$ cat src/rtl/lif_neuron.sv
// -----------------------------------------------------------------------------
// lif_neuron
//
// Leaky integrate-and-fire neuron with a signed weighted dendrite, shift-based
// leak, threshold firing and a refractory period. One inference window covers
// TS time-step strobes. At the end of the window a single AXI-Stream beat
// reports the spike count and the index of the first spike.
//
// Parameters
//   S           number of synapse inputs
//   WW          signed weight width
//   VW          signed membrane-potential width
//   V_TH        firing threshold (signed, fits VW)
//   V_RESET     membrane value after a spike
//   LEAK_SHIFT  leak per step = V >>> LEAK_SHIFT
//   RP          refractory length in time steps (0 = none)
//   TS          time steps per inference window
//
// Ports
//   clk          clock
//   reset        synchronous, active-high reset
//   start        pulse; begins a window (accepted in IDLE only)
//   time_step    single-cycle time-step strobe (acted on in RUN only)
//   spike_in     per-synapse presynaptic spikes, sampled on time_step
//   weight       packed signed weights, weight[j*WW +: WW] is synapse j
//   force_spike  fire on this time step regardless of threshold/refractory
//   spike        registered fire flag for the most recent time step
//   membrane     current membrane potential (signed)
//   busy         high in RUN and REPORT
//   m_tvalid     report valid
//   m_tready     report accepted
//   m_tdata      spike count of the window
//   m_tuser      first-spike step index, TS if the window had no spike
//   m_tlast      constant 1 (single-beat report)
// -----------------------------------------------------------------------------
module lif_neuron #(
    parameter  int S          = 8,
    parameter  int WW         = 8,
    parameter  int VW         = 16,
    parameter  int V_TH       = 64,
    parameter  int V_RESET    = 0,
    parameter  int LEAK_SHIFT = 4,
    parameter  int RP         = 2,
    parameter  int TS         = 16,
    localparam int TSW        = $clog2(TS + 1)
) (
    input  logic                 clk,
    input  logic                 reset,
    input  logic                 start,
    input  logic                 time_step,
    input  logic [S-1:0]         spike_in,
    input  logic [S*WW-1:0]      weight,
    input  logic                 force_spike,
    output logic                 spike,
    output logic signed [VW-1:0] membrane,
    output logic                 busy,
    output logic                 m_tvalid,
    input  logic                 m_tready,
    output logic [TSW-1:0]       m_tdata,
    output logic [TSW-1:0]       m_tuser,
    output logic                 m_tlast
);

    // Synaptic sum width: one extra bit per doubling of S plus a guard bit,
    // so the sum of S weights can never overflow.
    localparam int SUMW = WW + $clog2(S) + 1;
    // Working width for the membrane update: wide enough for the unsaturated
    // V - leak + sum of either operand width.
    localparam int FW   = ((VW > SUMW) ? VW : SUMW) + 2;
    // Refractory counter width; keep one bit even when RP = 0.
    localparam int RPW  = (RP > 0) ? $clog2(RP + 1) : 1;

    localparam logic signed [FW-1:0] V_MAX_F = {{(FW-VW+1){1'b0}}, {(VW-1){1'b1}}};
    localparam logic signed [FW-1:0] V_MIN_F = {{(FW-VW+1){1'b1}}, {(VW-1){1'b0}}};
    localparam logic signed [VW-1:0] V_TH_V    = VW'(V_TH);
    localparam logic signed [VW-1:0] V_RESET_V = VW'(V_RESET);

    typedef enum logic [1:0] {
        ST_IDLE,
        ST_RUN,
        ST_REPORT
    } state_t;

    // -------------------------------------------------------------------------
    // State
    // -------------------------------------------------------------------------
    state_t                 state_q,    state_d;
    logic signed [VW-1:0]   membrane_q, membrane_d;
    logic                   spike_q,    spike_d;
    logic [TSW-1:0]         step_q,     step_d;
    logic [TSW-1:0]         count_q,    count_d;
    logic [TSW-1:0]         first_q,    first_d;
    logic [RPW-1:0]         ref_q,      ref_d;

    // -------------------------------------------------------------------------
    // Datapath
    // -------------------------------------------------------------------------
    logic signed [WW-1:0]   w_arr [S];
    logic signed [SUMW-1:0] syn_sum;
    logic signed [VW-1:0]   leak_v;
    logic signed [FW-1:0]   v_cur_f;
    logic signed [FW-1:0]   leak_f;
    logic signed [FW-1:0]   sum_f;
    logic signed [FW-1:0]   sum_gated_f;
    logic signed [FW-1:0]   v_full;
    logic signed [VW-1:0]   v_sat;
    logic                   refractory;
    logic                   fire;
    logic                   last_step;

    // Signed sum of the weights of all active synapses.
    // NOTE: combinational blocks assign every output a default before any
    // conditional logic, so no path can leave a value held and infer a latch.
    always_comb begin
        syn_sum = '0;
        for (int j = 0; j < S; j++) begin
            w_arr[j] = weight[j*WW +: WW];
            if (spike_in[j]) begin
                syn_sum = syn_sum + $signed({{(SUMW-WW){w_arr[j][WW-1]}}, w_arr[j]});
            end
        end
    end

    assign refractory  = (ref_q != '0);
    assign leak_v      = membrane_q >>> LEAK_SHIFT;
    assign v_cur_f     = {{(FW-VW){membrane_q[VW-1]}}, membrane_q};
    assign leak_f      = {{(FW-VW){leak_v[VW-1]}}, leak_v};
    assign sum_f       = {{(FW-SUMW){syn_sum[SUMW-1]}}, syn_sum};
    // Input is blanked while refractory; the leak still applies.
    assign sum_gated_f = refractory ? '0 : sum_f;
    assign v_full      = v_cur_f - leak_f + sum_gated_f;

    // Clamp to the VW signed range instead of wrapping.
    always_comb begin
        if (v_full > V_MAX_F) begin
            v_sat = {1'b0, {(VW-1){1'b1}}};
        end else if (v_full < V_MIN_F) begin
            v_sat = {1'b1, {(VW-1){1'b0}}};
        end else begin
            v_sat = v_full[VW-1:0];
        end
    end

    assign fire      = force_spike | (~refractory & (v_sat >= V_TH_V));
    assign last_step = (step_q == TSW'(TS - 1));

    // -------------------------------------------------------------------------
    // Next-state logic
    // -------------------------------------------------------------------------
    always_comb begin
        state_d    = state_q;
        membrane_d = membrane_q;
        spike_d    = spike_q;
        step_d     = step_q;
        count_d    = count_q;
        first_d    = first_q;
        ref_d      = ref_q;

        unique case (state_q)
            ST_IDLE: begin
                if (start) begin
                    state_d    = ST_RUN;
                    membrane_d = '0;
                    spike_d    = 1'b0;
                    step_d     = '0;
                    count_d    = '0;
                    first_d    = TSW'(TS);
                    // A new window never inherits refractory time.
                    ref_d      = '0;
                end
            end

            ST_RUN: begin
                if (time_step) begin
                    if (fire) begin
                        membrane_d = V_RESET_V;
                        spike_d    = 1'b1;
                        ref_d      = RPW'(RP);
                        if (count_q != {TSW{1'b1}}) begin
                            count_d = count_q + TSW'(1);
                        end
                        // first_q still holds TS until the first fire.
                        if (first_q == TSW'(TS)) begin
                            first_d = step_q;
                        end
                    end else begin
                        membrane_d = v_sat;
                        spike_d    = 1'b0;
                        if (refractory) begin
                            ref_d = ref_q - RPW'(1);
                        end
                    end
                    step_d = step_q + TSW'(1);
                    if (last_step) begin
                        state_d = ST_REPORT;
                        // The fire flag is not carried into REPORT.
                        spike_d = 1'b0;
                    end
                end
            end

            ST_REPORT: begin
                if (m_tready) begin
                    state_d = ST_IDLE;
                end
            end

            default: begin
                state_d = ST_IDLE;
            end
        endcase
    end

    // -------------------------------------------------------------------------
    // State registers
    // -------------------------------------------------------------------------
    // NOTE: sequential state uses non-blocking assignments so every register
    // samples the pre-edge values, independent of statement order.
    always_ff @(posedge clk) begin
        if (reset) begin
            state_q    <= ST_IDLE;
            membrane_q <= '0;
            spike_q    <= 1'b0;
            step_q     <= '0;
            count_q    <= '0;
            first_q    <= TSW'(TS);
            ref_q      <= '0;
        end else begin
            state_q    <= state_d;
            membrane_q <= membrane_d;
            spike_q    <= spike_d;
            step_q     <= step_d;
            count_q    <= count_d;
            first_q    <= first_d;
            ref_q      <= ref_d;
        end
    end

    // -------------------------------------------------------------------------
    // Outputs (all straight from registers; the report fields cannot change
    // while in REPORT because nothing updates them there)
    // -------------------------------------------------------------------------
    assign spike    = spike_q;
    assign membrane = membrane_q;
    assign busy     = (state_q != ST_IDLE);
    assign m_tvalid = (state_q == ST_REPORT);
    assign m_tdata  = count_q;
    assign m_tuser  = first_q;
    assign m_tlast  = 1'b1;

endmodule

$ cat config.mk
export PLATFORM = ihp-sg13g2
export DESIGN_NAME = lif_neuron
export DESIGN_NICKNAME = d
export VERILOG_FILES = /design/src/rtl/lif_neuron.sv
export SDC_FILE = /design/constraint.sdc
export NUM_CORES = 1
export LEC_CHECK = 0
export ABC_AREA = 0
export BUFFER_PORTS_ARGS = -buffer_cell sg13g2_buf_2
export CORE_ASPECT_RATIO = 1.75
export CORE_UTILIZATION = 48
export DETAILED_ROUTE_END_ITERATION = 8
export PLACE_DENSITY = 0.73
export SLEW_MARGIN = 20
export SYNTH_ARGS = -nofsm -noshare
export SYNTH_HDL_FRONTEND = slang
export SYNTH_SLANG_ARGS = --single-unit
$ cat constraint.sdc
create_clock -name clk -period 6.8 [get_ports clk]
set_clock_uncertainty 0.15 [all_clocks]
set_input_delay 0.34 -clock clk [delete_from_list [all_inputs] [get_ports clk]]
set_output_delay 0.34 -clock clk [all_outputs]
set_load 0.03 [all_outputs]
==> results of run 1 <==
power groups by stage:
stage	clock (mW)	sequential (mW)	combinational, mW
after floorplan	0	0.354	2.24
after global placement	0	0.357	2.48
after detailed placement	0	0.358	2.54
after CTS	0.159	0.356	2.56
after global routing	0.166	0.360	3.10
final	0.157	0.356	2.83
cells by family after synthesis:
kind of cell / Yosys count / synth area share (%)
multiplexers: 62 / 5.740
other: 1 / 0.03698
AND/OR/NAND/NOR: 893 / 42.22
flip-flops: 36 / 8.985
XOR/XNOR: 82 / 6.064
AO/OA/AOI/OAI: 405 / 22.11
buffers and inverters: 352 / 14.85
sequential cells by signal (all words and copies together), names as in the netlist:
name / cells
m_tdata: 5
state_q: 2
ref_q: 2
step_q: 5
spike: 1
m_tuser: 5
membrane: 16
layout by cell type (no fill, tap or decap), types with 62 or more instances in the layout:
cell	n
nand2_1	193
buf_1	187
nor2_1	147
buf_2	144
o21ai_1	122
nand3_1	117
a21oi_1	103
inv_1	88
nand4_1	66
nor3_1	62
layout make-up:
| class | instances | area [um2] |
|---|---|---|
| fillers | 2542 | 19710 |
| multi-input cells | 1442 | 15080 |
| repair buffers | 336 | 2736 |
| flip-flops and latches | 36 | 1764 |
| inverters | 86 | 471.7 |
| tie cells | 37 | 268.5 |
| clock buffers | 9 | 212.3 |
| clock inverters | 4 | 21.77 |
layer usage:
metal	GRT usage, %	up-vias
Metal1	-	6610
Metal2	28.91	5905
Metal3	10.77	721
Metal4	1.051	2
Metal5	0	-
repair_timing:
item,CTS,global route
gates resized for setup,0,44
endpoints found under the setup margin,8,28
pin swaps,2,76
setup buffers,3,83
worst max-delay path: cells and delay by family:
family                    cells  cell delay, ps
and+or+nand+nor              16            2250
AOI/OAI and AO/OA            14            1790
buffers and inverters        13            1560
muxes                         2             300
xor gates and xnor gates      1             160
worst min path at each step:
stage,from,endpoint,cells past startpoint
after CTS,m_tuser[2]$_SDFFE_PP0P_,m_tuser[2]$_SDFFE_PP0P_,2
after floorplan,step_q[4]$_SDFFE_PP0P_,step_q[4]$_SDFFE_PP0P_,2
final,m_tuser[2]$_SDFFE_PP0P_,m_tuser[2]$_SDFFE_PP0P_,2
after detailed placement,m_tuser[2]$_SDFFE_PP0P_,m_tuser[2]$_SDFFE_PP0P_,2
after global routing,m_tuser[2]$_SDFFE_PP0P_,m_tuser[2]$_SDFFE_PP0P_,2
after global placement,m_tuser[3]$_SDFFE_PP0P_,m_tuser[3]$_SDFFE_PP0P_,2
==> metrics.log, run 1 <==
[metrics] power density over cell area: ~160 mW/mm2
[metrics] CP Capture Point: membrane[2]$_SDFFE_PP0P_
[metrics] total Metal4 wirelength after detailed routing: around 4.6 mm
[metrics] total power: around 3.3 mW
[metrics] Post-Place Worst Slack: -194.1 ps
[metrics] final worst setup slack: about 270 ps
[metrics] Tot GR Track Use: 9.628%
[metrics] critical path start-end classification: input pin to flip-flop
[metrics] fraction of post-synthesis cell area in the top cell type by area: between 8 and 9%
[metrics] via count of the first global-routing pass: between 10k and 15k
[metrics] Port Buf Inserts: roughly 110
[metrics] flip-flop cell with the highest count after synthesis: dfrbpq_1
[metrics] number of antenna violations at the first check in global routing: 0
[metrics] net switching share of the total power: between 50 and 60%
[metrics] post-synthesis cell type with the largest combined area: dfrbpq_1
[metrics] sequential cell fraction of total power: 10.6%
[metrics] Remaining DRCs: 0
[metrics] initial core utilization: between 40% and 50%
[metrics] Die Footprint: around 0.057 mm2
[metrics] core area: between 0.04 and 0.05 mm2
[metrics] Highest Clock Rate: approximately 150 MHz
[metrics] Gate Count Post-Synth: around 1.8k
[metrics] required time worst endpoint: 6700 ps
[metrics] cell mode on critical path: buf_1
[metrics] tapcell count: 0
[metrics] Synth Cell Area: between 0.015 and 0.02 mm2
[metrics] final standard cell area without fillers: ~0.021 mm2
[metrics] master of the slowest instance on the critical path: or4_1
[metrics] TritonCTS clock tree: done
[metrics] fin. max-slew vios: 0
[metrics] combinational share of power: 84.7%
[metrics] die boundary width: ~190 um
[metrics] share of synthesized area occupied by flip-flops and latches: 8.985%
[metrics] worst-case hold slack: 149.8 ps
[metrics] worst-case reg-to-reg path depth: 31
[metrics] Cell Area, Placed: 0.01947 mm2
[metrics] most frequently used cell type in the post-synthesis netlist: nand2_1
[metrics] pins over their fanout limit: 0
[metrics] Die Height: around 300 um
[metrics] number of synthesized register bits: 36
[metrics] final number of hold-violating endpoints: 0
[metrics] count of warnings emitted by yosys: 1
[metrics] slowest cell delay on critical path: around 250 ps
[metrics] register-to-register setup slack: roughly 2200 ps
[metrics] buffers from clock root to sink, at most: 2
[metrics] endpoint type of the worst setup path: flip-flop
[metrics] count of hold-fix buffers inserted at cts: 0
[metrics] clock buffer count from CTS: 9
[metrics] path category of the worst min-delay check: flip-flop to flip-flop
[metrics] outcome: finished clean
[metrics] top area cells in the synthesized netlist: dfrbpq_1 9.0%, nand2_1 7.2%, buf_1 6.3%
[metrics] Core Util, Final: between 50% and 60%
[metrics] reported leakage power: approximately 1300 nW
[metrics] P_sw: ~1.7 mW
[metrics] post-detailed-route count of antenna-violating nets: 0
[metrics] Internal Dissipation: roughly 1.6 mW
[metrics] Area Growth Syn to Fin: 4.686%
[metrics] Via-to-Cell Ratio: around 6.8
[metrics] fraction of final layout cells with drive strength greater than 1: between 10% and 20%
[metrics] H-tree levels: 3
[metrics] share of power burned in the clock network: 4.7%
[metrics] max-capacitance violation count: 0
[metrics] worst setup path startpoint: weight[8]
[metrics] maximum number of pins on one net before global-route repair: 9
[metrics] total instance count after detailed placement: about 1.9k
[metrics] length of the first detailed-routing pass in iterations: 5
[metrics] Metal2 layer wirelength in the final routing: roughly 25 mm
[metrics] final RePlAce weighted congestion: about 0.5
[metrics] number of diodes added for antenna fixing: 0
[metrics] post-route minimum period: approximately 6500 ps
[metrics] destination of the worst register-to-register timing path: m_tuser[1]$_SDFFE_PP0P_
[metrics] final net count: just over 2k
[metrics] cell chosen for the clock root: buf_8
[metrics] final standard cell count with taps included and fillers excluded: approximately 2k
[metrics] Metal3 Wirelength: about 14 mm
[metrics] global route overflow: 0
[metrics] DR iter-0 viols: approximately 1.1k
[metrics] final count of negative-setup-slack endpoints: 0
[metrics] first-pass GRT wire length: 68.67 mm
[metrics] part of the cycle the worst path needs: 95.96%
[metrics] syn_area_per_cell: ~11 um2
[metrics] half-perimeter wire length after detailed placement: 36.06 mm
[metrics] total negative slack for setup checks: 0 ps
[metrics] clk sink count: 36
[metrics] top-level port count: 108
[metrics] number of placement rows: 70
[metrics] worst ir drop on vdd: ~6.3 mV
[metrics] data arrival time of the critical path: around 6400 ps
[metrics] startpoint of the lowest-slack register-to-register path: ref_q[0]$_SDFFE_PP0P_
[metrics] Cell variety after synth: 39
[metrics] critical path fanouts, max: 8
[metrics] routed wirelength normalized by instance count: approximately 22 um
[metrics] list of most frequent post-synthesis cells: 196 x nand2_1, 170 x buf_1, 150 x nor2_1, 122 x o21ai_1, 117 x nand3_1
[metrics] clock latency on the worst-skew pair: between 150 and 200 ps
[metrics] final wirelength: 43.76 mm
[metrics] Worst slew margin: 87.24%
[metrics] Worst-Margin Slew: roughly 320 ps
[metrics] total via count in the routed design: 13.24k
[metrics] uppermost signal routing layer after detailed routing: Metal5
[metrics] clock input transition at the sequential cells of the worst setup and hold paths: 30 ps
[metrics] kind of start point of the critical path: input pin
No activity file was read; power rests on OpenSTA's default activity.
==> inputs of run 2 (changes only) <==
==> constraint.sdc (replaced) <==
create_clock -name clk -period 6.8 [get_ports clk]
set_clock_uncertainty 0.15 [all_clocks]
set_input_delay 1.36 -clock clk [delete_from_list [all_inputs] [get_ports clk]]
set_output_delay 1.36 -clock clk [all_outputs]
set_load 0.03 [all_outputs]
==> metrics.log, run 2 (synthesis results as in run 1) <==
[metrics] worst ir drop on vdd: 8.853 mV (+40%)
[metrics] Via-to-Cell Ratio: 6.236 (-8.1%)
[metrics] buffers from clock root to sink, at most: 2 (unchanged)
[metrics] Highest Clock Rate: 132.9 MHz (-13%)
[metrics] final standard cell count with taps included and fillers excluded: 2,424 (+24%)
[metrics] Remaining DRCs: 0 (unchanged)
[metrics] slowest cell delay on critical path: 280 ps (+30 ps)
[metrics] total Metal4 wirelength after detailed routing: 6.546 mm (+44%)
[metrics] tapcell count: 0 (unchanged)
[metrics] pins over their fanout limit: 0 (unchanged)
[metrics] clock latency on the worst-skew pair: 170 ps (about the same)
[metrics] critical path fanouts, max: 8 (unchanged)
[metrics] fin. max-slew vios: 0 (unchanged)
[metrics] endpoint type of the worst setup path: flip-flop
[metrics] cell mode on critical path: buf_1
[metrics] final standard cell area without fillers: 0.02450 mm2 (+19%)
[metrics] Worst slew margin: 86.46% (-0.78 points)
[metrics] family with the most delay on the worst path: simple AND/OR/NAND/NOR gates
[metrics] total via count in the routed design: 15.12k (+14%)
[metrics] routed wirelength normalized by instance count: 20.49 um (-8.7%)
[metrics] TritonCTS clock tree: done
[metrics] fraction of final layout cells with drive strength greater than 1: 13.49% (+2.1 points)
[metrics] final RePlAce weighted congestion: 0.5136 (about the same)
[metrics] Metal3 Wirelength: 15.41 mm (+6.5%)
[metrics] required time worst endpoint: 6700 ps (about the same)
[metrics] top-level port count: 108 (unchanged)
[metrics] global route overflow: 0 (unchanged)
[metrics] Area Growth Syn to Fin: 24.79%
[metrics] data arrival time of the critical path: 7430 ps (+1000 ps)
[metrics] first-pass GRT wire length: 78.59 mm (+14%)
[metrics] clock buffer count from CTS: 9 (unchanged)
[metrics] number of antenna violations at the first check in global routing: 0 (unchanged)
[metrics] critical path start-end classification: input pin to flip-flop
[metrics] Metal2 layer wirelength in the final routing: 27.70 mm (+12%)
[metrics] final number of hold-violating endpoints: 0 (unchanged)
[metrics] number of placement rows: 70 (unchanged)
[metrics] final worst setup slack: -725.8 ps (-1001 ps)
[metrics] Worst-Margin Slew: 339.5 ps (+19.49 ps)
[metrics] cell chosen for the clock root: buf_8
[metrics] final net count: 2,500 (+23%)
[metrics] outcome: complete, but fails checks
[metrics] Die Footprint: 0.05683 mm2 (unchanged)
[metrics] violations in the final reports: setup timing
[metrics] half-perimeter wire length after detailed placement: 39.70 mm (+10%)
[metrics] highest-count cells in the layout ignoring fill and taps: 580 x buf_1, 213 x buf_2, 191 x nand2_1
[metrics] path category of the worst min-delay check: flip-flop to flip-flop
[metrics] clock input transition at the sequential cells of the worst setup and hold paths: 30 ps (about the same)
[metrics] via count of the first global-routing pass: 13.09k (+16%)
[metrics] post-route minimum period: 7526 ps (+1001 ps)
[metrics] Core Util, Final: 60.84% (+9.8 points)
[metrics] final count of negative-setup-slack endpoints: 28 (+28)
[metrics] number of flip-flops in the largest register: 16 (unchanged)
[metrics] most common library cell in the layout ignoring fill and taps: buf_1
[metrics] reported leakage power: 1101 nW (-15%)
[metrics] initial core utilization: 48.76% (unchanged)
[metrics] length of the first detailed-routing pass in iterations: 5 (unchanged)
[metrics] buffers plus inverters on the worst setup path: 22 (+9)
[metrics] master of the slowest instance on the critical path: or4_1
[metrics] power density over cell area: 184.7 mW/mm2 (+14%)
[metrics] H-tree levels: 3 (unchanged)
[metrics] DR iter-0 viols: 1,258 (+18%)
[metrics] clk sink count: 36 (unchanged)
[metrics] register-to-register setup slack: 2120 ps (-50 ps)
[metrics] max-capacitance violation count: 0 (unchanged)
[metrics] worst-case hold slack: 146.4 ps (-3.395 ps)
[metrics] Die Height: 302.5 um (unchanged)
[metrics] post-detailed-route count of antenna-violating nets: 0 (unchanged)
[metrics] total instance count after detailed placement: 2,269 (+23%)
[metrics] final wirelength: 49.67 mm (+14%)
[metrics] part of the cycle the worst path needs: 110.7% (+15 points)
[metrics] Tot GR Track Use: 11.00% (+1.4 points)
[metrics] total power: 4.524 mW (+35%)
[metrics] number of diodes added for antenna fixing: 0 (unchanged)
[metrics] kind of start point of the critical path: input pin
[metrics] maximum number of pins on one net before global-route repair: 9 (unchanged)
[metrics] Cell Area, Placed: 0.02275 mm2 (+17%)
[metrics] core area: 0.04026 mm2 (unchanged)
[metrics] count of hold-fix buffers inserted at cts: 0 (unchanged)
[metrics] Port Buf Inserts: 106 (unchanged)
[metrics] RSZ-0062 raised after global routing: true
[metrics] die boundary width: 187.9 um (unchanged)
[run 2: changes by cell type in the layout (fill, tap and decap cells not counted), moves of 6 or more]
cell	delta
buf_1	+393
buf_2	+69
buf_8	+9
a21oi_1	-8
a21oi_2	+8
nor3_1	-6
nor3_2	+6
[run 2: worst paths after layout]
| kind | cells after the start | start | end |
|---|---|---|---|
| hold / removal | 2 | m_tuser[3]$_SDFFE_PP0P_ | m_tuser[3]$_SDFFE_PP0P_ |
| setup reg to reg | 35 | ref_q[1]$_SDFFE_PP0P_ | membrane[2]$_SDFFE_PP0P_ |
| hold reg to reg | 2 | m_tuser[3]$_SDFFE_PP0P_ | m_tuser[3]$_SDFFE_PP0P_ |
| setup / recovery | 52 | weight[0] | membrane[2]$_SDFFE_PP0P_ |
[run 2: cell type report]
class / instances / area (um2)
clock inverter: 4 / 21.77
fill: 2312 / 15770
timing repair buffer: 810 / 6532
inverter: 86 / 469.9
clock buffer: 9 / 212.3
tie: 37 / 268.5
multi-input combinational: 1442 / 15230
sequential: 36 / 1764
[run 2: through the flow]
| stage | TNS (ps) | setup slack (ps) |
|---|---|---|
| finish | -17990 | -725.8 |
| global route | -30420 | -1145 |
| CTS | -8588 | -370.9 |
| detailed placement | -17880 | -728.3 |
| global placement | -13890 | -561.0 |
| floorplan | -8701 | -389.5 |
[run 2: where the power goes]
group	internal, mW	switching (mW)	total [mW]
clock	0.0987	0.0586	0.158
sequential	0.323	0.0318	0.355
combinational	1.97	2.04	4.01
total	2.39	2.13	4.52
[run 2: metal layers]
metal / up-vias / global-route usage (%) / part of all wire (%)
Metal1: 7578 / - / -
Metal2: 6594 / 32.98 / 56
Metal3: 938 / 11.78 / 31
Metal4: 5 / 1.947 / 13
Metal5: - / 0 / 0.018
[run 2: tightest hold or removal path, stage by stage (launching register included)]
cell,delay [ps]
dfrbpq_1,180
nand2_1,40
o21ai_1,40
[run 2: repair_timing]
action                     in CTS  in global routing
setup buffers                  90                 56
setup endpoints to repair      27                 28
resized for setup              44                 55
pin swaps                     121                110
